## src/rtl/rom_arbiter.sv

```systemverilog
// Two-port round-robin arbiter in front of a combinational boot ROM.
// One access is in flight at a time; responses return on the port that was granted.
module rom_arbiter #(
    parameter int                    ADDR_WIDTH  = 32,
    parameter int                    DATA_WIDTH  = 32,
    parameter logic [ADDR_WIDTH-1:0] ROM_BASE    = 32'hBFC00000,
    parameter int                    ROM_BYTES   = 4096,
    parameter int                    WAIT_STATES = 1
) (
    input  logic                  clk_i,
    input  logic                  rst_i,

    input  logic                  if_req_i,
    input  logic [ADDR_WIDTH-1:0] if_addr_i,
    output logic                  if_gnt_o,
    output logic                  if_rvalid_o,
    output logic [DATA_WIDTH-1:0] if_rdata_o,
    output logic                  if_err_o,

    input  logic                  ld_req_i,
    input  logic [ADDR_WIDTH-1:0] ld_addr_i,
    output logic                  ld_gnt_o,
    output logic                  ld_rvalid_o,
    output logic [DATA_WIDTH-1:0] ld_rdata_o,
    output logic                  ld_err_o,

    output logic [ADDR_WIDTH-1:0] rom_addr_o,
    input  logic [DATA_WIDTH-1:0] rom_data_i
);

    localparam int AW1 = ADDR_WIDTH + 1;
    // Highest legal word address, one bit wider so the bound cannot wrap.
    localparam logic [ADDR_WIDTH:0] ROM_LAST = {1'b0, ROM_BASE} + AW1'(ROM_BYTES) - AW1'(4);

    typedef enum logic {
        IDLE,
        ACCESS
    } state_t;

    state_t                  state_reg;
    logic [3:0]              cnt_reg;
    logic                    port_reg;
    logic                    last_reg;
    logic                    bad_reg;
    logic [ADDR_WIDTH-1:0]   addr_reg;
    logic [1:0]              rvalid_reg;
    logic [1:0]              err_reg;
    logic [DATA_WIDTH-1:0]   rdata_reg [2];

    logic [1:0]              req;
    logic [1:0]              gnt;
    logic                    grant_any;
    logic                    sel;
    logic [ADDR_WIDTH-1:0]   sel_addr;
    logic                    addr_bad;
    logic                    done;

    assign req = {ld_req_i, if_req_i};

    always_comb begin
        grant_any = (state_reg == IDLE) && (req != 2'b00);
        // On a conflict the port that lost last time wins; a lone requester always wins.
        sel       = (req == 2'b11) ? ~last_reg : req[1];
        sel_addr  = sel ? ld_addr_i : if_addr_i;
        addr_bad  = (sel_addr[1:0] != 2'b00)
                 || (sel_addr < ROM_BASE)
                 || ({1'b0, sel_addr} > ROM_LAST);
        done      = (state_reg == ACCESS) && (cnt_reg == 4'd0);
    end

    genvar gi;
    generate
        for (gi = 0; gi < 2; gi++) begin : g_port
            assign gnt[gi] = grant_any && (sel == 1'(gi));

            always_ff @(posedge clk_i or posedge rst_i) begin
                if (rst_i) begin
                    rvalid_reg[gi] <= 1'b0;
                    err_reg[gi]    <= 1'b0;
                    rdata_reg[gi]  <= '0;
                end else if (done && (port_reg == 1'(gi))) begin
                    rvalid_reg[gi] <= 1'b1;
                    err_reg[gi]    <= bad_reg;
                    rdata_reg[gi]  <= bad_reg ? '0 : rom_data_i;
                end else begin
                    rvalid_reg[gi] <= 1'b0;
                    err_reg[gi]    <= 1'b0;
                end
            end
        end
    endgenerate

    always_ff @(posedge clk_i or posedge rst_i) begin
        if (rst_i) begin
            state_reg <= IDLE;
            cnt_reg   <= 4'd0;
            port_reg  <= 1'b0;
            last_reg  <= 1'b1;
            bad_reg   <= 1'b0;
            addr_reg  <= ROM_BASE;
        end else begin
            case (state_reg)
                IDLE: begin
                    if (grant_any) begin
                        port_reg  <= sel;
                        last_reg  <= sel;
                        addr_reg  <= sel_addr;
                        bad_reg   <= addr_bad;
                        cnt_reg   <= 4'(WAIT_STATES);
                        state_reg <= ACCESS;
                    end
                end
                ACCESS: begin
                    if (cnt_reg == 4'd0) begin
                        state_reg <= IDLE;
                    end else begin
                        cnt_reg <= cnt_reg - 4'd1;
                    end
                end
                default: state_reg <= IDLE;
            endcase
        end
    end

    assign if_gnt_o    = gnt[0];
    assign ld_gnt_o    = gnt[1];
    assign if_rvalid_o = rvalid_reg[0];
    assign ld_rvalid_o = rvalid_reg[1];
    assign if_err_o    = err_reg[0];
    assign ld_err_o    = err_reg[1];
    assign if_rdata_o  = rdata_reg[0];
    assign ld_rdata_o  = rdata_reg[1];
    assign rom_addr_o  = addr_reg;

endmodule

```

## config.mk

```make
export PLATFORM = asap7
export DESIGN_NAME = rom_arbiter
export DESIGN_NICKNAME = d
export VERILOG_FILES = /design/src/rtl/rom_arbiter.sv
export SDC_FILE = /design/constraint.sdc
export NUM_CORES = 1
export LEC_CHECK = 0
export ABC_AREA = 1
export BUFFER_PORTS_ARGS = -buffer_cell BUFx2_ASAP7_75t_R
export CORE_MARGIN = 1
export CORE_UTILIZATION = 50
export CORNER = WC
export DETAILED_ROUTE_END_ITERATION = 16
export HOLD_SLACK_MARGIN = 15.0
export PLACE_DENSITY = 0.79
export SYNTH_ARGS = -nofsm -noshare
export SYNTH_HDL_FRONTEND = slang
export SYNTH_SLANG_ARGS = --single-unit
```

## constraint.sdc

```tcl
# times in ps, capacitances in fF
create_clock -name clk_i -period 820 [get_ports clk_i]
set_clock_uncertainty 20 [all_clocks]
set_input_delay 41 -clock clk_i [delete_from_list [all_inputs] [get_ports clk_i]]
set_output_delay 41 -clock clk_i [all_outputs]
set_load 2 [all_outputs]
```

# Word-level counts from Yosys, hierarchy flattened
# Index checks and enable logic that the tools add are counted.
[totals]
ff_bits = 108
elab_cells = 48
[classes]
add_sub_neg = 1
magnitude_cmp = 2
eq_ne = 3
muxes = 13
n_bitwise = 4
n_reduce_logical = 13
[ops]
columns = ["cell", "count"]
rows = [
  ["$mux W32", 2],
  ["$gt A32 B32 Y1 const B", 1],
  ["$lt A32 B32 Y1 const B", 1],
  ["$mux W4", 2],
  ["$pmux W4 S2", 1],
  ["$mux W1", 7],
  ["$logic_and A1 B1 Y1", 6],
  ["$logic_not A4 Y1", 1],
  ["$ne A2 B2 Y1 const B", 2],
  ["$not A1 Y1", 4],
  ["$reduce_and A2 Y1", 2],
  ["$reduce_bool A2 Y1", 2],
  ["$sub A4 B1 Y4 const B", 1],
  ["$eq A2 B2 Y1 const B", 1],
  ["$logic_or A1 B1 Y1", 2],
  ["$pmux W1 S2", 1],
]

# Depth between registers and ports, before layout
# Gate-level depths: netlist (run 1).
[logic_depth]
word_depth = 6
mapped_depth = 10
depth_no_buf = 9

# Worst setup path after synthesis (run 1)
# OpenSTA, ideal clock, no wires.
[synth_path]
path_kind = "reg2reg"
start = "reg state_reg"
end = "reg rdata_reg, in the netlist if_rdata_o[10]"
setup_time_ps = 34.8
arrival_time_ps = 358.5
path_slack_ps = 406.8
path_stages_with_launch = 10
n_path_buf = 1
synth_period_minus_slack_ps = 413.2
path_cell_list = "DFFASRHQNx1 INVx3 AND2x4 NAND2x2 NOR2x2 NAND2x2 INVx4 BUFx6f AND3x1 AO21x1"
[synth_via]
elab_chain_cells = 2
[synth_lines]
columns = ["item", "line_no", "rtl"]
rows = [
  ["start: declaration", "40", "state_t state_reg;"],
  ["start signal: assignment", "95", "state_reg <= IDLE;"],
  ["start signal: assignment", "110", "state_reg <= ACCESS;"],
  ["start signal: assignment", "115", "state_reg <= IDLE;"],
  ["$logic_and A1 B1 Y1", "68", "done = (state_reg == ACCESS) && (cnt_reg == 4'd0);"],
  ["$logic_and A1 B1 Y1", "81", "end else if (done && (port_reg == 1'(gi))) begin"],
  ["end signal: indexed assignment", "84", "rdata_reg[gi] <= bad_reg ? '0 : rom_data_i;"],
  ["end: declaration", "48", "logic [DATA_WIDTH-1:0] rdata_reg [2];"],
]
# No other way between the ends.
# A chain may end at the register's enable or synchronous reset.

# Final worst setup path (run 1)
[layout_path]
start = "reg last_reg"
end = "reg bad_reg"
[layout_via]
elab_chain_cells = 6
elab_cells_between_ends = 8
cone_classes = "2 x order compare; 2 x mux; 1 x bitwise; 3 x reduce/logical"
[layout_lines]
columns = ["item", "line_no", "rtl"]
rows = [
  ["start: declaration", "43", "logic last_reg;"],
  ["start signal: assignment", "106", "last_reg <= sel;"],
  ["$not A1 Y1 *", "63", "sel = (req == 2'b11) ? ~last_reg : req[1];"],
  ["$mux W1 *", "63", ""],
  ["$mux W32 *", "64", "sel_addr = sel ? ld_addr_i : if_addr_i;"],
  ["$lt A32 B32 Y1 / $reduce_bool A2 Y1 (equally long branches)", "66, 65", ""],
  ["$logic_or A1 B1 Y1", "66", "|| (sel_addr < ROM_BASE)"],
  ["$logic_or A1 B1 Y1 *", "67", "|| ({1'b0, sel_addr} > ROM_LAST);"],
  ["end signal: assignment", "108", "bad_reg <= addr_bad;"],
  ["end: declaration", "44", "logic bad_reg;"],
]
# Every way passes the cells marked *; elsewhere a longest branch is shown, timed or not.

==> results.py, run 1 <==
metrics = {
    "run_status": {
        "status": "finished, final reports clean",
    },
    "critical_path": {
        "end_kind": "flop",
        "cp_slowest_cell": "DFFASRHQNx1",
        "critPathLaunchType": "flop",
        "r2r_cells": 10,
        "regToRegSetupSlack_ps": 247,
        "cp.required_ps": 869,
        "cp.arrival_ps": 623,
        "critPathMostFrequentCell": "NOR2x1",
        "timing.rr.start": "last_reg",
        "critical_path_class": "flop to flop",
        "path_cells": "OAI21x1 -> BUFx3 -> NOR2x1 -> NOR2x1 -> BUFx2 -> NOR3x1 -> NAND2x1 -> BUFx2 -> NOR2x1 -> AOI21x1",
        "cp_max_fo": 25,
        "r2r_end": "bad_reg",
        "critPathMaxStageDelay_ps": 109,
        "crit_path_start": "last_reg",
    },
    "power_and_ir_drop": {
        "p_switching_mw": 0.155,
        "p_leak_nw": 1190,
        "vdd_drop_max_mv": 1.28,
        "seqPwrFrac_pct": 34.8,
        "p_comb_share_pct": 48.1,
        "power_density_nw_per_um2": 3390,
        "internal_power_mw": 0.227,
        "power_frac_clock_pct": 17.1,
        "switching_share_pct": 40.6,
    },
    "sta": {
        "setup_viol_count_final": 0,
        "setup_slack_ps": 247,
        "rsz0062_at_grt": "false",
        "max_slew_margin_pct": 20.8,
        "fmax_mhz": 1740,
        "final.period_utilization_pct": 69.9,
        "whs_ps": 19.3,
        "maxSlewViolCount": 0,
        "setup_tns_ps": 0,
        "tightest_slew_ps": 254,
        "timing.final.crit_period_ps": 573,
        "hold_viol": 0,
    },
    "clock_tree": {
        "root_buffer": "BUFx4",
        "cts_resized": 0,
        "cts_tree": "done",
        "cts.sinks": 108,
        "clk_pin_slew_worst_paths_ps": 44,
        "insertion_delay_ps": 97,
        "cts_htree_levels": 3,
        "cts_made_buffers": 9,
        "clk_path_buf_depth": 2,
    },
    "min_path": {
        "whs_path_depth": 6,
        "hold_class": "input pin to flop",
        "hold_path_end": "bad_reg",
        "hp-start": "if_addr_i[12]",
    },
    "cells_and_area": {
        "nNetsFinal": 1154,
        "num_antenna_cells": 0,
        "drive_above_1_share_pct": 42.7,
        "syn_to_final_growth_pct": 44.4,
        "design_area_um2": 113,
    },
    "global_route": {
        "grt_overflow": 0,
        "grtUsageTotal_pct": 11.4,
        "grt_pass1_wl_um": 3120,
        "grt_max_degree": 56,
        "grt_pass1_vias": 6468,
    },
    "placed_design": {
        "dp_hpwl_um": 1230,
        "place_area_um2": 97.4,
        "place_ws_ps": 251,
        "gp_congestion": 0.562,
        "io_buffers": 201,
    },
    "logic_synthesis": {
        "yosysTopAreaCell": "DFFASRHQNx1",
        "ys_ff_latch": 108,
        "synth_area_per_cell_um2": 0.137,
        "yosys-top-cells-area": "DFFASRHQNx1, AO21x1, NOR2x1",
        "synthCells": 573,
        "synth_seq_area_share_pct": 52.3,
        "synth_cell_types": 28,
        "yosys_warnings": 1,
        "syn-cell-area_um2": 78.3,
        "synth_top_area_share_pct": 52.3,
    },
    "drt": {
        "drc": 0,
        "vias": 6877,
        "first_pass_iters": 4,
        "ant_nets": 0,
        "dr.first_iter.drc_count": 103,
        "via_per_inst": 5.97,
        "routed_wl_um": 1980,
        "wl_per_cell_um": 1.72,
    },
    "die": {
        "die_y_um": 14.5,
        "ios": 202,
        "die_x_um": 14.5,
        "row_count": 46,
        "initial_core_util_pct": 50.6,
        "die_area_um2": 211,
        "core_area_um2": 155,
    },
    "flow_run": {
        "maxCapViolCount": 0,
    },
}
[synth_stat cells]
cell and instances:
AOI211x1 1, BUFx4f 1, AND2x4 1, AOI21x1 17, BUFx2 17, INVx4 2
INVx2 2, NOR3x1 1, OA211x2 1, NAND2x1 17, AO221x1 2, NOR2x1 66
BUFx3 3, NAND2x2 3, INVx3 2, BUFx6f 8, INVx1 122, OA21x2 23
BUFx12f 2, TIEHIx1 1, AND2x2 4, DFFASRHQNx1 108, BUFx5 1, OR2x2 1
AND3x1 65, OAI21x1 4, AO21x1 97, NOR2x2 1
[cell type report]
class / count / area, um^2
Fill cell: 753 / 41.8
Sequential cell: 108 / 40.9
Timing Repair Buffer: 395 / 28.9
Multi-Input combinational cell: 304 / 28.1
Inverter: 128 / 5.82
Tie cell: 108 / 4.72
Tap cell: 92 / 2.68
Clock buffer: 12 / 1.34
Clock inverter: 4 / 0.583
[worst max path at each step]
stage | endpoint | depth (start not counted)
floorplan | last_reg | 1
global placement | bad_reg | 10
detailed placement | bad_reg | 8
CTS | bad_reg | 10
global route | bad_reg | 10
finish | bad_reg | 10
[metrics by stage]
step           std cells  power, mW  utilization (%)
6_report            1151      0.383             73.0
4_1_cts             1140      0.381             72.5
2_1_floorplan        680      0.263                -
5_1_grt             1151      0.398             73.0
3_5_place_dp         946      0.293             62.9
3_3_place_gp         946      0.292             62.9
[kinds of logic after synthesis]
| family | after synthesis | synth area share, % |
|---|---|---|
| AOI/OAI and AO/OA | 145 | 17.7 |
| buffers and inverters | 160 | 11.7 |
| DFF | 108 | 52.3 |
| other | 1 | 0.0558 |
| and+or+nand+nor | 159 | 18.2 |
[per-layer routing]
metal	up-vias	wire length, um	GRT usage, %
M1	2632	-	-
M2	3574	651	24.8
M3	562	950	22.6
M4	109	282	4.66
M5	0	91	4.03
M6	0	0	0
M7	-	0	0
[cells in the final DEF, fill, tap and decap left out, types with 2 or more instances in the layout]
cell	Yosys	layout
BUFx2	17	394
INVx1	122	121
DFFASRHQNx1	108	108
TIEHIx1	1	108
AO21x1	97	97
NOR2x1	66	66
AND3x1	65	65
OA21x2	23	23
AOI21x1	17	17
NAND2x1	17	17
BUFx4	0	9
OAI21x1	4	4
AND2x2	4	4
INVx4	2	4
INVx3	2	3
NAND2x2	3	3
AO221x1	2	2
INVx2	2	2
BUFx8	0	2
[power by group through the flow]
stage / Clock [mW] / Sequential [mW] / Combinational [mW]
floorplan: 0 / 0.134 / 0.129
global placement: 0 / 0.136 / 0.156
detailed placement: 0 / 0.136 / 0.158
CTS: 0.0659 / 0.133 / 0.182
global route: 0.0694 / 0.135 / 0.194
finish: 0.0655 / 0.133 / 0.184
[repair_timing]
item	in CTS	in global routing
hold buffers	178	11
endpoints found under the hold margin	152	16
setup buffers	0	0
[worst max-delay path: cells and delay by family (launching register included)]
family	cells	cell delay (ps)
buffers and inverters	3	172
AO/OA/AOI/OAI	2	123
AND/OR/NAND/NOR	5	115
flip-flops	1	109
Power figures use the tool's default switching activity.
==> inputs of run 2 (changes only) <==
--- a/config.mk
+++ b/config.mk
@@ -8,11 +8,11 @@
 export ABC_AREA = 1
 export BUFFER_PORTS_ARGS = -buffer_cell BUFx2_ASAP7_75t_R
 export CORE_MARGIN = 1
-export CORE_UTILIZATION = 50
+export CORE_UTILIZATION = 47
 export CORNER = WC
 export DETAILED_ROUTE_END_ITERATION = 16
 export HOLD_SLACK_MARGIN = 15.0
-export PLACE_DENSITY = 0.79
+export PLACE_DENSITY = 0.78
 export SYNTH_ARGS = -nofsm -noshare
 export SYNTH_HDL_FRONTEND = slang
 export SYNTH_SLANG_ARGS = --single-unit
==> constraint.sdc (replaced) <==
# times in ps, capacitances in fF
create_clock -name clk_i -period 495 [get_ports clk_i]
set_clock_uncertainty 20 [all_clocks]
set_input_delay 24.75 -clock clk_i [delete_from_list [all_inputs] [get_ports clk_i]]
set_output_delay 24.75 -clock clk_i [all_outputs]
set_load 2 [all_outputs]
==> results.py, run 2 (synthesized netlist as in run 1, its figures left out) <==
metrics = {
    "global_route": {
        "grt_max_degree": 63,
        "grt_pass1_vias": 6705,
        "grt_pass1_wl_um": 3180,
        "grt_overflow": 0,
        "grtUsageTotal_pct": 10.9,
    },
    "drt": {
        "via_per_inst": 6.01,
        "wl_per_cell_um": 1.75,
        "vias": 7532,
        "routed_wl_um": 2190,
        "first_pass_iters": 4,
        "dr.first_iter.drc_count": 162,
        "ant_nets": 0,
        "drc": 0,
    },
    "sta": {
        "maxSlewViolCount": 0,
        "max_slew_margin_pct": 40.0,
        "tightest_slew_ps": 192,
        "setup_viol_count_final": 0,
        "final.period_utilization_pct": 95.1,
        "fmax_mhz": 2120,
        "setup_tns_ps": 0,
        "timing.final.crit_period_ps": 471,
        "hold_viol": 0,
        "rsz0062_at_grt": "false",
    },
    "clock_tree": {
        "cts_tree": "done",
        "clk_pin_slew_worst_paths_ps": 49,
        "cts.sinks": 108,
        "insertion_delay_ps": 99,
        "clk_path_buf_depth": 2,
        "root_buffer": "BUFx4",
        "cts_htree_levels": 3,
        "cts_made_buffers": 9,
    },
    "power_and_ir_drop": {
        "p_comb_share_pct": 50.5,
        "internal_power_mw": 0.404,
        "seqPwrFrac_pct": 32.6,
        "switching_share_pct": 39.9,
        "p_switching_mw": 0.269,
        "power_density_nw_per_um2": 5580,
        "power_frac_clock_pct": 16.9,
        "p_leak_nw": 1350,
        "vdd_drop_max_mv": 2.30,
    },
    "critical_path": {
        "cp_max_fo": 15,
        "end_kind": "flop",
        "cp.arrival_ps": 520,
        "cp.required_ps": 545,
        "critPathLaunchType": "flop",
        "critical_path_class": "flop to flop",
    },
    "die": {
        "row_count": 47,
        "die_x_um": 14.9,
        "die_y_um": 14.9,
        "core_area_um2": 163,
        "ios": 202,
        "die_area_um2": 222,
        "initial_core_util_pct": 48.0,
    },
    "run_status": {
        "status": "finished, final reports clean",
    },
    "placed_design": {
        "dp_hpwl_um": 1290,
        "io_buffers": 201,
        "gp_congestion": 0.578,
        "place_area_um2": 98.1,
    },
    "cells_and_area": {
        "layout_common_cells": "BUFx2, INVx1, DFFASRHQNx1, TIEHIx1, AO21x1",
        "num_antenna_cells": 0,
        "utilization_pct": 74.2,
        "drive_above_1_share_pct": 47.8,
        "syn_to_final_growth_pct": 54.4,
        "layout_commonest_cell": "BUFx2",
        "nNetsFinal": 1255,
        "design_area_um2": 121,
    },
    "flow_run": {
        "maxCapViolCount": 0,
    },
    "min_path": {
        "hold_class": "input pin to flop",
    },
}
-- run 2: cell types whose count changed in the layout (fill, tap and decap cells not counted) --
cell     change
INVx4        -1
BUFx6f       +2
BUFx10       +1
BUFx3        +3
NAND2x1      -1
BUFx2       +94
NAND2x2      +1
INVx3        +1
BUFx8        +1
-- run 2: final timing paths --
path / startpoint / to / slack, ps / depth (start not counted)
min in group asynchronous: rst_i / last_reg / 20 / 6
max in group asynchronous: rst_i / cnt_reg[0] / 302 / 7
setup reg to reg: last_reg / bad_reg / 24 / 11
hold / removal: ld_addr_i[30] / rom_addr_o[30] / 14 / 7
hold reg to reg: cnt_reg[2] / cnt_reg[2] / 67 / 1
setup / recovery: last_reg / bad_reg / 24 / 11
-- run 2: metal layers --
metal	GRT usage [%]	wire [um]
M2	23.7	676
M3	21.4	1100
M4	5.53	329
M5	2.99	88
M6	0	0
M7	0	0
-- run 2: repair_timing --
| item | in CTS | in global routing |
|---|---|---|
| hold buffers | 195 | 88 |
| endpoints found under the hold margin | 172 | 28 |
| endpoints found under the setup margin | 1 | 2 |
| setup buffers | 1 | 0 |
-- run 2: layout make-up --
class	instances	area, um^2
Clock buffer	12	1.47
Clock inverter	4	0.554
Sequential cell	108	40.9
Inverter	128	5.83
Tie cell	108	4.72
Multi-Input combinational cell	304	28.2
Fill cell	756	42.1
Timing Repair Buffer	496	36.5
Tap cell	94	2.74
-- run 2: stage by stage --
step                      setup slack [ps]  instances  hold WS, ps  total power, mW
after floorplan                       81.8        680         20.8            0.435
after CTS                             10.2       1166        -37.6            0.638
final                                 24.1       1254         13.6            0.675
after detailed placement              44.9        954         47.6            0.490
after global routing                  9.93       1254         15.5            0.699
after global placement                50.5        954         46.5            0.488
-- run 2: power by group through the flow --
stage	Clock, mW	Sequential (mW)	Combinational, mW
global route	0.119	0.222	0.358
floorplan	0	0.222	0.213
CTS	0.113	0.220	0.305
global placement	0	0.224	0.264
finish	0.114	0.220	0.341
detailed placement	0	0.225	0.265
-- run 2: worst max-delay path, cell delays in order (launching register included) --
cell         delay [ps]
DFFASRHQNx1         109
INVx1                39
NAND2x2              56
AOI21x1              30
BUFx2                35
NOR2x1               16
BUFx2                33
NAND2x1              19
NOR2x1               20
NAND2x1              21
NOR2x1               21
AOI21x1              18
==> inputs of run 3 (changes only) <==
--- a/config.mk
+++ b/config.mk
@@ -12,7 +12,7 @@
 export CORNER = WC
 export DETAILED_ROUTE_END_ITERATION = 16
 export HOLD_SLACK_MARGIN = 15.0
-export PLACE_DENSITY = 0.78
+export PLACE_DENSITY_LB_ADDON = 0.2
 export SYNTH_ARGS = -nofsm -noshare
 export SYNTH_HDL_FRONTEND = slang
 export SYNTH_SLANG_ARGS = --single-unit
==> results.py, run 3 (synthesized netlist as in run 1, its figures left out) <==
metrics = {
    "run_status": {
        "status": "finished, final reports clean",
    },
    "global_route": {
        "busiest_layer": "M2",
        "globalRoutem3Util_pct": 21.8,
        "grt_overflow": 0,
        "grt_max_degree": 49,
        "grt_pass1_vias": 6828,
        "grt_pass1_wl_um": 3130,
        "grtUsageTotal_pct": 10.6,
        "m2_usage_pct": 22.6,
        "m4_usage_pct": 4.11,
    },
    "sta": {
        "fmax_mhz": 2080,
        "timing.final.crit_period_ps": 481,
        "tightest_slew_ps": 254,
        "hold_viol": 0,
        "setup_viol_count_final": 0,
        "setup_tns_ps": 0,
        "final.period_utilization_pct": 97.2,
        "max_slew_margin_pct": 20.8,
        "maxSlewViolCount": 0,
    },
    "drt": {
        "via_per_inst": 5.95,
        "wl_per_cell_um": 1.70,
        "dr.first_iter.drc_count": 225,
        "routed_wl_um": 2130,
        "first_pass_iters": 5,
        "ant_nets": 0,
        "vias": 7472,
        "drc": 0,
    },
    "placed_design": {
        "io_buffers": 201,
        "place_inst": 955,
        "dp_hpwl_um": 1310,
        "gp_congestion": 0.580,
    },
    "critical_path": {
        "path_cells": "INVx1 -> NAND2x2 -> BUFx6f -> AOI21x1 -> BUFx2 -> NOR2x1 -> BUFx2 -> NAND2x1 -> NOR2x1 -> NAND2x1 -> NOR2x1 -> AOI21x1",
        "cp.required_ps": 551,
        "regToRegSetupSlack_ps": 14,
        "r2r_cells": 12,
        "cp.arrival_ps": 537,
        "critPathMaxStageDelay_ps": 109,
        "r2r_end": "bad_reg",
        "timing.rr.start": "last_reg",
        "cp_max_fo": 9,
        "critical_path_class": "flop to flop",
        "critPathLaunchType": "flop",
        "cp_num_buf_inv": 4,
        "end_kind": "flop",
        "cp_slowest_cell": "DFFASRHQNx1",
        "critPathMostFrequentCell": "NOR2x1",
        "path_delay_family": "buffers and inverters",
    },
    "clock_tree": {
        "cts_made_buffers": 9,
        "cts_htree_levels": 3,
        "cts.sinks": 108,
        "clk_pin_slew_worst_paths_ps": 46,
        "insertion_delay_ps": 98,
        "cts_tree": "done",
        "clk_path_buf_depth": 2,
        "root_buffer": "BUFx4",
        "cts_setup_buffers": 0,
    },
    "die": {
        "initial_core_util_pct": 48.0,
        "core_area_um2": 163,
        "die_y_um": 14.9,
        "die_area_um2": 222,
        "row_count": 47,
        "die_x_um": 14.9,
        "ios": 202,
    },
    "min_path": {
        "whs_path_depth": 8,
        "hp-start": "if_addr_i[13]",
        "hold_path_end": "bad_reg",
        "hold_class": "input pin to flop",
    },
    "cells_and_area": {
        "nFillCells": 756,
        "layout_common_cells": "BUFx2, INVx1, DFFASRHQNx1, TIEHIx1, AO21x1",
        "syn_to_final_growth_pct": 54.6,
        "num_antenna_cells": 0,
        "drive_above_1_share_pct": 47.8,
        "final_cells": 1255,
        "regArea_um2": 40.9,
        "multi_input_area_um2": 28.2,
        "nNetsFinal": 1256,
        "layout_commonest_cell": "BUFx2",
    },
    "power_and_ir_drop": {
        "vdd_drop_max_mv": 2.29,
        "p_leak_nw": 1350,
        "power_density_nw_per_um2": 5520,
    },
    "flow_run": {
        "maxCapViolCount": 0,
    },
}
[run 3: changes by cell type in the layout (fill, tap and decap cells not counted)]
cell	before	now
BUFx2	488	490
BUFx6f	2	4
INVx4	3	4
BUFx10	1	0
CKINVDCx5p33	1	2
BUFx3	4	2
BUFx8	3	1
[run 3: tightest hold or removal path, stage by stage]
cell	delay [ps]
BUFx2	23
INVx1	13
NAND2x1	13
OA21x2	25
NOR2x1	16
NAND2x1	14
NOR2x1	19
AOI21x1	15
[run 3: area by class of cell]
cell class              count  share of cell area (%)
clock buffers              10                   0.903
clock inverters             6                   0.795
inverters                 128                    4.82
multi-input cells         304                    23.3
flip-flops and latches    108                    33.8
well taps                  94                    2.26
tie cells                 108                    3.90
repair buffers            497                    30.2
[run 3: what timing repair did]
action                                  in CTS  in global routing
endpoints found under the setup margin       0                  1
hold buffers                               195                 89
gates resized for setup                      0                  1
endpoints found under the hold margin      177                 26
[run 3: power by group]
part / switching, mW / internal (mW)
Clock: 0.0699 / 0.0368
Sequential: 0.0233 / 0.198
Combinational: 0.178 / 0.160
Total: 0.271 / 0.395
[run 3: how the worst max path moves through the flow]
stage | from | to | slack (ps) | cells past startpoint
after CTS | last_reg | bad_reg | 15 | 12
after global placement | state_reg | if_rdata_o[15] | 61 | 7
after floorplan | state_reg | if_rdata_o[10] | 82 | 9
after detailed placement | state_reg | if_rdata_o[18] | 50 | 7
after global routing | last_reg | bad_reg | -5 | 12
final | last_reg | bad_reg | 14 | 12
[run 3: metrics by stage]
stage / worst slack (ps) / utilization [%] / power (mW) / cell area (um^2) / hold WS [ps]
2_1_floorplan: 81.8 / - / 0.435 / 83.0 / 20.8
3_3_place_gp: 61.5 / 60.3 / 0.489 / 98.3 / 48.0
3_5_place_dp: 50.1 / 60.3 / 0.492 / 98.3 / 46.7
4_1_cts: 15.4 / 70.2 / 0.632 / 115 / -38.1
5_1_grt: -4.64 / 74.2 / 0.692 / 121 / 15.8
6_report: 13.7 / 74.2 / 0.668 / 121 / 17.4
[run 3: routing by layer]
metal / up-vias / routed length, um / part of all wire (%)
M1: 2836 / - / -
M2: 3914 / 691 / 32
M3: 616 / 1100 / 52
M4: 106 / 261 / 12
M5: 0 / 78 / 3.7
M6: 0 / 0 / 0
M7: - / 0 / 0
